$ cat config.mk
export PLATFORM = asap7
export DESIGN_NAME = spi_slave_fsm_flat
export DESIGN_NICKNAME = d
export VERILOG_FILES = /design/src/rtl/spi_slave_fsm_if.sv /design/src/rtl/spi_slave_fsm.sv /design/src/flat_wrapper.sv
export SDC_FILE = /design/constraint.sdc
export NUM_CORES = 1
export LEC_CHECK = 0
export CAP_MARGIN = 25
export CELL_PAD_IN_SITES_DETAIL_PLACEMENT = 1
export CELL_PAD_IN_SITES_GLOBAL_PLACEMENT = 2
export CORE_UTILIZATION = 40
export CORNER = WC
export CTS_CLUSTER_DIAMETER = 20
export DETAILED_ROUTE_END_ITERATION = 6
export DONT_BUFFER_PORTS = 1
export PLACE_DENSITY_LB_ADDON = 0.25
export SYNTH_ARGS = -nofsm -noshare
export SYNTH_HDL_FRONTEND = slang
export SYNTH_SLANG_ARGS = --single-unit
$ cat constraint.sdc
# times in ps, capacitances in fF
create_clock -name clk -period 620 [get_ports clk]
set_clock_uncertainty 15 [all_clocks]
set_input_delay 186 -clock clk [delete_from_list [all_inputs] [get_ports clk]]
set_output_delay 186 -clock clk [all_outputs]
set_load 0.5 [all_outputs]
$ cat src/rtl/spi_slave_fsm_if.sv
// Bus bundle between the SPI slave front end, the SPI master pins and the
// memory block. The slave modport is the view seen by spi_slave_fsm. The
// master modport is the view seen by whatever drives the pins and the
// memory side.
interface spi_slave_fsm_if #(
    parameter int ADDR_SIZE = 8
);
    logic                   SS_n;
    logic                   MOSI;
    logic                   MISO;
    logic [ADDR_SIZE+1:0]   rx_data;
    logic                   rx_valid;
    logic [ADDR_SIZE-1:0]   tx_data;
    logic                   tx_valid;
    logic                   cmd_err;

    modport slave (
        input  SS_n,
        input  MOSI,
        input  tx_data,
        input  tx_valid,
        output MISO,
        output rx_data,
        output rx_valid,
        output cmd_err
    );

    modport master (
        output SS_n,
        output MOSI,
        output tx_data,
        output tx_valid,
        input  MISO,
        input  rx_data,
        input  rx_valid,
        input  cmd_err
    );
endinterface

$ cat src/rtl/spi_slave_fsm.sv
// SPI slave front end: deserialises MOSI frames into command words for the
// on-chip memory and serialises read data back on MISO.
//
// The serial bit clock is clk itself. Reset is synchronous and active-low.
//
// Optional build macro SPI_CMD_CHECK_EN: when defined, the two code bits of
// each completed word are checked against the state that received it. A
// mismatching word is dropped and flagged with a one-cycle cmd_err pulse.
// When undefined, words are forwarded verbatim and cmd_err is tied low.
//
// state     | meaning
// ----------+------------------------------------------------------------
// IDLE      | no frame; waits for SS_n low
// CHK_CMD   | samples word bit 9 and picks the word type
// WRITE     | receives bits 8..0 of a write-address/data word
// READ_ADD  | receives bits 8..0 of a read-address word
// READ_DATA | receives a read-data word, waits for tx_valid, shifts MISO
module spi_slave_fsm #(
    parameter int ADDR_SIZE = 8
) (
    input  logic           clk,
    input  logic           rst_n,
    spi_slave_fsm_if.slave bus
);

    localparam int W  = ADDR_SIZE + 2;
    localparam int CW = $clog2(W);
    localparam int TW = $clog2(ADDR_SIZE);

    typedef enum logic [2:0] {
        IDLE      = 3'd0,
        CHK_CMD   = 3'd1,
        WRITE     = 3'd2,
        READ_ADD  = 3'd3,
        READ_DATA = 3'd4
    } state_t;

    state_t                 state, state_nxt;
    logic [CW-1:0]          bit_cnt, bit_cnt_nxt;
    logic [W-2:0]           rx_shift, rx_shift_nxt;
    logic [W-1:0]           rx_data_q, rx_data_nxt;
    logic                   rx_valid_q, rx_valid_nxt;
    logic                   miso_q, miso_nxt;
    logic                   rd_addr_flag, rd_addr_flag_nxt;
    logic                   word_done, word_done_nxt;
    logic                   tx_wait, tx_wait_nxt;
    logic                   tx_active, tx_active_nxt;
    logic [ADDR_SIZE-2:0]   tx_shift, tx_shift_nxt;
    logic [TW-1:0]          tx_cnt, tx_cnt_nxt;
    logic [W-1:0]           word;
    logic                   word_ok;
`ifdef SPI_CMD_CHECK_EN
    logic                   cmd_err_q, cmd_err_nxt;
`endif

    // The word as it stands once the bit currently on MOSI is taken in.
    assign word = {rx_shift, bus.MOSI};

`ifdef SPI_CMD_CHECK_EN
    // Code bits must agree with the state that is receiving the word.
    always_comb begin
        word_ok = 1'b1;
        case (state)
            WRITE:     word_ok = ~word[W-1];
            READ_ADD:  word_ok = (word[W-1:W-2] == 2'b10);
            READ_DATA: word_ok = (word[W-1:W-2] == 2'b11);
            default:   word_ok = 1'b1;
        endcase
    end
`else
    assign word_ok = 1'b1;
`endif

    // Next-state and next-output decode for the frame sequencer.
    always_comb begin
        state_nxt        = state;
        bit_cnt_nxt      = bit_cnt;
        rx_shift_nxt     = rx_shift;
        rx_data_nxt      = rx_data_q;
        rx_valid_nxt     = 1'b0;
        miso_nxt         = miso_q;
        rd_addr_flag_nxt = rd_addr_flag;
        word_done_nxt    = word_done;
        tx_wait_nxt      = tx_wait;
        tx_active_nxt    = tx_active;
        tx_shift_nxt     = tx_shift;
        tx_cnt_nxt       = tx_cnt;
`ifdef SPI_CMD_CHECK_EN
        cmd_err_nxt      = 1'b0;
`endif

        if ((state != IDLE) && bus.SS_n) begin
            // Frame aborted: drop any partial word, keep rd_addr_flag.
            state_nxt     = IDLE;
            bit_cnt_nxt   = '0;
            word_done_nxt = 1'b0;
            tx_wait_nxt   = 1'b0;
            tx_active_nxt = 1'b0;
            tx_cnt_nxt    = '0;
            miso_nxt      = 1'b0;
        end else begin
            case (state)
                IDLE: begin
                    if (!bus.SS_n) begin
                        state_nxt = CHK_CMD;
                    end
                end

                CHK_CMD: begin
                    rx_shift_nxt = {{(W-2){1'b0}}, bus.MOSI};
                    bit_cnt_nxt  = CW'(ADDR_SIZE + 1);
                    if (!bus.MOSI) begin
                        state_nxt = WRITE;
                    end else if (rd_addr_flag) begin
                        state_nxt = READ_DATA;
                    end else begin
                        state_nxt = READ_ADD;
                    end
                end

                WRITE, READ_ADD, READ_DATA: begin
                    if (!word_done) begin
                        rx_shift_nxt = word[W-2:0];
                        bit_cnt_nxt  = bit_cnt - 1'b1;
                        if (bit_cnt == CW'(1)) begin
                            word_done_nxt = 1'b1;
                            if (word_ok) begin
                                rx_data_nxt  = word;
                                rx_valid_nxt = 1'b1;
                                if (state == READ_ADD) begin
                                    rd_addr_flag_nxt = 1'b1;
                                end
                                if (state == READ_DATA) begin
                                    rd_addr_flag_nxt = 1'b0;
                                    tx_wait_nxt      = 1'b1;
                                end
                            end
`ifdef SPI_CMD_CHECK_EN
                            else begin
                                cmd_err_nxt = 1'b1;
                            end
`endif
                        end
                    end else if (tx_wait) begin
                        // Only READ_DATA ever sets tx_wait; tx_valid is
                        // ignored everywhere else.
                        if (bus.tx_valid) begin
                            tx_wait_nxt   = 1'b0;
                            tx_active_nxt = 1'b1;
                            miso_nxt      = bus.tx_data[ADDR_SIZE-1];
                            tx_shift_nxt  = bus.tx_data[ADDR_SIZE-2:0];
                            tx_cnt_nxt    = TW'(ADDR_SIZE - 1);
                        end
                    end else if (tx_active) begin
                        if (tx_cnt != '0) begin
                            miso_nxt     = tx_shift[ADDR_SIZE-2];
                            tx_shift_nxt = {tx_shift[ADDR_SIZE-3:0], 1'b0};
                            tx_cnt_nxt   = tx_cnt - 1'b1;
                        end else begin
                            miso_nxt      = 1'b0;
                            tx_active_nxt = 1'b0;
                        end
                    end
                end

                default: begin
                    state_nxt = IDLE;
                end
            endcase
        end
    end

    // State and output registers with synchronous active-low reset.
    always_ff @(posedge clk) begin
        if (!rst_n) begin
            state        <= IDLE;
            bit_cnt      <= '0;
            rx_shift     <= '0;
            rx_data_q    <= '0;
            rx_valid_q   <= 1'b0;
            miso_q       <= 1'b0;
            rd_addr_flag <= 1'b0;
            word_done    <= 1'b0;
            tx_wait      <= 1'b0;
            tx_active    <= 1'b0;
            tx_shift     <= '0;
            tx_cnt       <= '0;
`ifdef SPI_CMD_CHECK_EN
            cmd_err_q    <= 1'b0;
`endif
        end else begin
            state        <= state_nxt;
            bit_cnt      <= bit_cnt_nxt;
            rx_shift     <= rx_shift_nxt;
            rx_data_q    <= rx_data_nxt;
            rx_valid_q   <= rx_valid_nxt;
            miso_q       <= miso_nxt;
            rd_addr_flag <= rd_addr_flag_nxt;
            word_done    <= word_done_nxt;
            tx_wait      <= tx_wait_nxt;
            tx_active    <= tx_active_nxt;
            tx_shift     <= tx_shift_nxt;
            tx_cnt       <= tx_cnt_nxt;
`ifdef SPI_CMD_CHECK_EN
            cmd_err_q    <= cmd_err_nxt;
`endif
        end
    end

    assign bus.MISO     = miso_q;
    assign bus.rx_data  = rx_data_q;
    assign bus.rx_valid = rx_valid_q;
`ifdef SPI_CMD_CHECK_EN
    assign bus.cmd_err  = cmd_err_q;
`else
    assign bus.cmd_err  = 1'b0;
`endif

endmodule
$ cat src/flat_wrapper.sv
// flat-port wrapper written by rule: the top's interface ports become plain ports
module spi_slave_fsm_flat 
#(
    parameter int ADDR_SIZE = 8
)
  (clk, rst_n, bus_SS_n, bus_MOSI, bus_tx_data, bus_tx_valid, bus_MISO, bus_rx_data, bus_rx_valid, bus_cmd_err);
  spi_slave_fsm_if #(.ADDR_SIZE(ADDR_SIZE)) bus_i ();
  input  logic clk;
  input  logic rst_n;
  input wire logic [$bits(bus_i.SS_n)-1:0] bus_SS_n;
  input wire logic [$bits(bus_i.MOSI)-1:0] bus_MOSI;
  input wire logic [$bits(bus_i.tx_data)-1:0] bus_tx_data;
  input wire logic [$bits(bus_i.tx_valid)-1:0] bus_tx_valid;
  output wire logic [$bits(bus_i.MISO)-1:0] bus_MISO;
  output wire logic [$bits(bus_i.rx_data)-1:0] bus_rx_data;
  output wire logic [$bits(bus_i.rx_valid)-1:0] bus_rx_valid;
  output wire logic [$bits(bus_i.cmd_err)-1:0] bus_cmd_err;
  assign bus_i.SS_n = bus_SS_n;
  assign bus_i.MOSI = bus_MOSI;
  assign bus_i.tx_data = bus_tx_data;
  assign bus_i.tx_valid = bus_tx_valid;
  assign bus_MISO = bus_i.MISO;
  assign bus_rx_data = bus_i.rx_data;
  assign bus_rx_valid = bus_i.rx_valid;
  assign bus_cmd_err = bus_i.cmd_err;
  spi_slave_fsm #(.ADDR_SIZE(ADDR_SIZE)) u_core (.clk(clk), .rst_n(rst_n), .bus(bus_i));
endmodule
==> results of run 1 <==
-- where the power goes --
group	switching [mW]	internal, mW	total, mW
logic	0.00516	0.00506	0.0105
registers	0.00161	0.0646	0.0663
clock network	0.0202	0.00935	0.0296
total	0.0270	0.0790	0.106
-- critical path: stages (launching register included) --
cell	delay, ps
DFFHQNx1	125
INVx1	52
NAND2x1	48
AO21x1	94
OR5x1	63
AND4x2	50
-- layer usage --
metal / vias to the layer above / part of all wire / global-route usage
M1: 813 / - / -
M2: 1119 / 0.45 / 0.1311
M3: 84 / 0.46 / 0.1001
M7: - / 0 / 0
M6: 0 / 0 / 0
M4: 19 / 0.061 / 0.01708
M5: 0 / 0.028 / 0.01604
-- cell usage in the layout (no fill, tap or decap), types with 2 or more instances in the layout --
cell type and instances:
OA21x2 9, OR3x1 7, OR2x2 2, NOR2x1 4, AND2x2 8, OAI21x1 12, AND3x1 29, BUFx2 8
OR5x1 2, AND4x1 2, INVx1 35, NAND2x1 29, DFFHQNx1 42, OA211x2 23, AO21x1 14
-- cell families after synthesis --
kind of cell	share of synthesized area
other	0.001343
XOR/XNOR	0.004924
buffers and inverters	0.1526
AND/OR/NAND/NOR	0.2507
AO/OA/AOI/OAI	0.2144
flip-flops	0.3760
-- stage by stage --
stage | util | hold WS, ps | power, mW | cells
after global routing | 0.3985 | 74.70 | 0.1099 | 306
after global placement | 0.3916 | 82.50 | 0.07966 | 299
after detailed placement | 0.3916 | 83.78 | 0.07958 | 299
after CTS | 0.3985 | 80.28 | 0.1077 | 306
after floorplan | - | 79.19 | 0.08052 | 268
final | 0.3985 | 82.33 | 0.1064 | 306
-- cell type report --
| cell class | count | area [um2] |
|---|---|---|
| Fill cell | 509 | 48.04 |
| Multi-Input combinational cell | 152 | 15.31 |
| Sequential cell | 42 | 12.25 |
| Tap cell | 66 | 1.925 |
| Inverter | 35 | 1.531 |
| Clock buffer | 6 | 0.4811 |
| Timing Repair Buffer | 3 | 0.2187 |
| Clock inverter | 1 | 0.07290 |
| Tie cell | 1 | 0.04374 |
-- path summary, 6_finish.rpt --
path                   start  depth (start not counted)  slack (ps)          endpoint
min                    rst_n                          1          82   u_core.state[0]
max reg2reg  u_core.state[1]                          5         148  u_core.tx_cnt[2]
min reg2reg  u_core.bus.MISO                          2          82   u_core.bus.MISO
max          u_core.state[1]                          5         148  u_core.tx_cnt[2]
-- state kept, by name, indices dropped and copies added (netlist names) --
| signal | cells |
|---|---|
| u_core.bus.rx_data | 10 |
| u_core.rx_shift | 9 |
| u_core.tx_shift | 7 |
| u_core.bit_cnt | 4 |
| u_core.state | 3 |
| u_core.tx_cnt | 3 |
| u_core.bus.MISO | 1 |
| u_core.bus.rx_valid | 1 |
| u_core.rd_addr_flag | 1 |
| u_core.tx_active | 1 |
| u_core.tx_wait | 1 |
| u_core.word_done | 1 |
==> run metrics, run 1 <==
post-route setup TNS 0 ps; syn nets 281; Hold Crit Class input port to flip-flop; share of layout cells above drive strength 1 0.2417; Slew @ Worst Pin 145.0 ps; Die Y 11.02 um; DR DRC count 0; Core Box Area 79.87 um2; Crit path arrival time 515 ps; Syn Inst Count 268; Maximum Capacitance Violations 0; clock sinks 42; H-Tree Depth 2; crit path max fanout 11; M3 WL 242 um; WL/cell 1.722 um; dpl hpwl 365.5 um; Clock Path Buffers 2; largest cells by area after synthesis DFFHQNx1, OA211x2, AND3x1, NAND2x1, BUFx2; maximum clock frequency 2117 MHz; row count 33; first-pass GRT wire length roughly 880 um; chip width 11.02 um; Yosys top cell by area DFFHQNx1; final-report max-slew violation count 0; pwr dens 3343 mW/mm2; initial DRC count 52; most common library cells after synthesis DFFHQNx1, INVx1, AND3x1, NAND2x1, BUFx2; RSZ-0062 raised after global routing no; Distinct cells, synth 30; worst path required time 663 ps; hold buffers post-CTS 0; M4 wire length roughly 32 um; post-route ant nets 0; setup slack after layout approximately 150 ps; leakage power 412.3 nW; post-layout min period between 400 and 500 ps; Synth top area share 0.3760; vias in the first global route roughly 1900; Yosys reg bits 42; via count ~2000; largest net degree at the start of global routing 40; CP startpoint kind flip-flop; Peak VDD IR 0.6957 mV; die area between 100 and 150 um2; synthesized cell area 32.57 um2; grt ovf 0; Initial DRT Pass Iterations 2; cts bufs inserted 5; Slew Limit Headroom 0.5470; Clock Latency Late Sink around 80 ps; root buffer cell BUFx2; Layout Nets 253; top_reg_cell synth DFFHQNx1; most frequent cell after synthesis DFFHQNx1; Final setup viols 0; CP Capture Type flip-flop; Clock transition at path regs roughly 59 ps; placer congestion estimate 0.5043; status finished clean; final WL 527 um; placed cell areas 31.27 um2; Area Growth Syn to Fin -2.284%; total track usage 0.05404; post-synthesis sequential area ratio 0.3760; initial core utilization 0.4078; vias per std cell between 6 and 7; Tcrit/Tclk final 0.7619; Post-synth ARST share 0; Design Area, Final 31.83 um2; Yosys warning total 1; CTS tree done; wl on M2 ~240 um; diode count 0; final hold violations 0; Setup Buffers After CTS 0; I/O Buffers 0; boundary pin count 26; Post-Syn Area per Cell approximately 0.12 um2; Place WS 128.3 ps; post-cts resize count 0; kind of critical path flip-flop to flip-flop
No activity file was read; power rests on OpenSTA's default activity.
==> run 2: changes to the inputs <==
Clock period 620 ps to 490 ps, I/O delays scaled along.
==> run 2 against run 1 <==
Against the previous run: routed wire length shrank 0.95%; combinational power increased by 33%; sequential share of layout area shrank 0.62 points; final cell count rose by 1.6%; critical endpoint is now u_core.rx_shift[0]; largest cell class unchanged.
==> run metrics, run 2 (synthesized netlist as in run 1, its figures left out) <==
status finished clean; Setup Buffers After CTS 0; initial DRC count 47; final-report max-slew violation count 0; max incr delay on CP 139 ps; H-Tree Depth 2; diode count 0; Final Power roughly 0.14 mW; most common cell after layout, fill and taps aside DFFHQNx1; CP startpoint kind flip-flop; post-cts resize count 0; Maximum Capacitance Violations 0; post-layout min period 429.2 ps; root buffer cell BUFx2; CP cell instances INVx1 -> OR3x1 -> AND3x1 -> NOR2x1 -> OA21x2; r2r startpoint u_core.state[2]; Peak VDD IR 0.9276 mV; final WL 522 um; most frequent cells in the layout DFFHQNx1, INVx1, NAND2x1, AND3x1, OA211x2; Slew Limit Headroom 0.5584; hold buffers post-CTS 0; maximum clock frequency about 2300 MHz; cts bufs inserted 5; Die Y 11.02 um; row count 33; setup slack after layout 60.78 ps; initial core utilization 0.4078; CP Capture Type flip-flop; CTS tree done; placer congestion estimate 0.5107; Layout Nets 257; vias per std cell 6.379; crit path max fanout 11; Clock transition at path regs ~57 ps; clock sinks 42; Hold Crit Class input port to flip-flop; grt ovf 0; WL/cell 1.678 um; final hold violations 0; Core Box Area 79.87 um2; post-route ant nets 0; boundary pin count 26; RSZ-0062 raised after global routing no; CP startpoint u_core.state[2]; final hold slack 42.81 ps; Max stage delay cell, worst path DFFHQNx1; Area Growth Syn to Fin -0.6724%; Slew @ Worst Pin 141.3 ps; post-route setup TNS 0 ps; Crit path arrival time around 480 ps; I/O Buffers 0; hold_sp rst_n; Clock Path Buffers 2; Initial DRT Pass Iterations 2; Largest register FFs 10; kind of critical path flip-flop to flip-flop; first-pass GRT wire length slightly below 900 um; DR DRC count 0; leakage power 423.3 nW; worst path required time 540 ps; Final setup viols 0; largest net degree at the start of global routing 40; dpl hpwl ~370 um; via count just under 2000; Place WS 53.84 ps; Tcrit/Tclk final 0.8760; vias in the first global route 1886; total track usage 0.05469; Clock Latency Late Sink 80 ps; share of layout cells above drive strength 1 0.2571; die area 121.5 um2; chip width about 11 um; pwr dens 4383 mW/mm2
-- run 2: final cells by class --
| cell class | count | area [um2] |
|---|---|---|
| clock buffer | 8 | 0.7582 |
| fill | 497 | 47.52 |
| inverter | 35 | 1.531 |
| multi-input combinational | 152 | 15.31 |
| sequential | 42 | 12.25 |
| tap | 66 | 1.925 |
| tie | 1 | 0.04374 |
| timing repair buffer | 7 | 0.5395 |
-- run 2: critical path, delay by kind of cell, from the launching register on --
| family | cells | cell delay (ps) |
|---|---|---|
| simple gates | 3 | 167 |
| flops | 1 | 139 |
| compound gates | 1 | 50 |
| buf+inv | 1 | 43 |
-- run 2: per-stage QoR --
stage,std cells,cell area [um2],util
CTS,311,32.35,0.4051
global route,311,32.35,0.4051
finish,311,32.35,0.4051
floorplan,268,32.57,-
detailed placement,303,31.59,0.3956
global placement,303,31.59,0.3956
-- run 2: routing by layer --
metal  part of all wire  track usage  vias to the layer above  routed length [um]
M4                0.065      0.01971                       19                  34
M1                    -            -                      822                   -
M7                    0            0                        -                   0
M6                    0            0                        0                   0
M5                0.029      0.01604                        0                  15
M3                 0.45       0.1021                       66                 234
M2                 0.46       0.1296                     1077                 238
-- run 2: final timing paths --
| kind | endpoint | slack (ps) | depth (start not counted) |
|---|---|---|---|
| max | u_core.rx_shift[0] | 61 | 5 |
| min | u_core.bus.rx_valid | 43 | 1 |
| max reg2reg | u_core.rx_shift[0] | 61 | 5 |
| min reg2reg | u_core.bus.MISO | 82 | 2 |
-- run 2: where the power goes --
group          internal (mW)  leakage [nW]  switching, mW
clock                 0.0193          11.8         0.0252
sequential            0.0817           107        0.00156
combinational        0.00664           305        0.00702
total                  0.108           423         0.0337
==> run 3: changes to the inputs <==
Settings changed: RECOVER_POWER set to 100.
==> run 3 against run 2 <==
Against the previous run: routed wire length unchanged; worst hold slack unchanged; design area about the same; sequential power about the same; combinational power about the same; die area unchanged; clock power about the same; critical path type unchanged.
==> run metrics, run 3 (synthesized netlist as in run 1, its figures left out) <==
final hold violations 0; Util after Layout 0.4047; placer congestion estimate 0.5107; Design Area, Final roughly 32 um2; status finished clean; kind of critical path flip-flop to flip-flop; Tcrit/Tclk final 0.8791; root buffer cell BUFx2; Max stage delay cell, worst path DFFHQNx1; Clock Path Buffers 2; initial DRC count 47; final hold slack 42.81 ps; Die Y 11.02 um; Reg power frac 0.588; via count 1984; M4 wire length roughly 34 um; CP Capture Type flip-flop; share of layout cells above drive strength 1 0.2571; Area Growth Syn to Fin -0.7617%; cts bufs inserted 5; H-Tree Depth 2; Bufs and invs on worst path 1; dpl cells 303; Net Switching around 0.034 mW; wl on M2 238 um; placed cell areas 31.59 um2; DR DRC count 0; CP cell instances NAND2x1 -> AO21x1 -> BUFx2 -> OR4x1 -> AND3x1; leakage power 421.8 nW; pwr dens 4387 mW/mm2; Pint about 0.11 mW; largest net degree at the start of global routing 40; vias per std cell 6.379; most frequent cells in the layout DFFHQNx1, INVx1, NAND2x1, AND3x1, OA211x2; Setup Buffers After CTS 0; Slew Limit Headroom 0.5466; initial core utilization 0.4078; row count 33; post-route setup TNS 0 ps; Final setup viols 0; clock sinks 42; Final Power around 0.14 mW; Place WS 53.84 ps; vias in the first global route about 1900; fin cells slightly above 300; post-layout min period ~430 ps; CTS tree done; sw frac 0.2380; die area 121.5 um2; crit path max fanout 11; Clock Latency Late Sink 80 ps; M3 WL 234 um; Top Layer Used M5; Comb power frac 0.098; diode count 0; worst path required time around 530 ps; final-report max-slew violation count 0; boundary pin count 26; Slew @ Worst Pin 145.1 ps; chip width 11.02 um; maximum clock frequency 2322 MHz; post-cts resize count 0; Largest register FFs 10; Core Box Area 79.87 um2; Clock transition at path regs roughly 57 ps; WL/cell 1.678 um; first-pass GRT wire length roughly 870 um; Peak VDD IR 0.9276 mV; filler cell count 499; Initial DRT Pass Iterations 2; final WL 522 um; setup slack after layout between 50 and 60 ps; Maximum Capacitance Violations 0; RSZ-0062 raised after global routing no; crit-path leading delay family flip-flops; grt ovf 0; I/O Buffers 0; total track usage 0.05469; Hold Crit Class input port to flip-flop; max incr delay on CP 136 ps; dpl hpwl 367.9 um; Crit path arrival time approximately 470 ps; Layout Nets 257; Clock Power Share 0.314; CP startpoint kind flip-flop; hold buffers post-CTS 0; most common cell after layout, fill and taps aside DFFHQNx1; post-route ant nets 0
-- run 3: path summary, 6_finish.rpt --
check,start,to,slack (ps),cells after the start
setup reg to reg,u_core.state[2],u_core.tx_cnt[0],59,5
hold / removal,rst_n,u_core.bus.rx_valid,43,1
setup / recovery,u_core.state[2],u_core.tx_cnt[0],59,5
hold reg to reg,u_core.bus.MISO,u_core.bus.MISO,82,2
-- run 3: layout make-up --
cell class                 instances  area (um2)  area share
multi-input combinational        152       15.31      0.4736
tap                               66       1.925     0.05954
sequential                        42       12.25      0.3789
inverter                          35       1.531     0.04736
timing repair buffer               7      0.5103     0.01579
clock buffer                       8      0.7582     0.02346
tie                                1     0.04374    0.001353
-- run 3: per-layer routing --
metal	track usage	up-vias
M2	0.1296	1077
M3	0.1021	66
M5	0.01604	0
M1	-	822
M6	0	0
M7	0	-
M4	0.01971	19
-- run 3: power groups by stage --
stage	registers [mW]	clock network [mW]	logic, mW
6_report	0.0834	0.0445	0.0140
5_1_grt	0.0836	0.0479	0.0149
4_1_cts	0.0834	0.0457	0.0141
3_5_place_dp	0.0869	0	0.0141
3_3_place_gp	0.0869	0	0.0142
2_1_floorplan	0.0868	0	0.0150
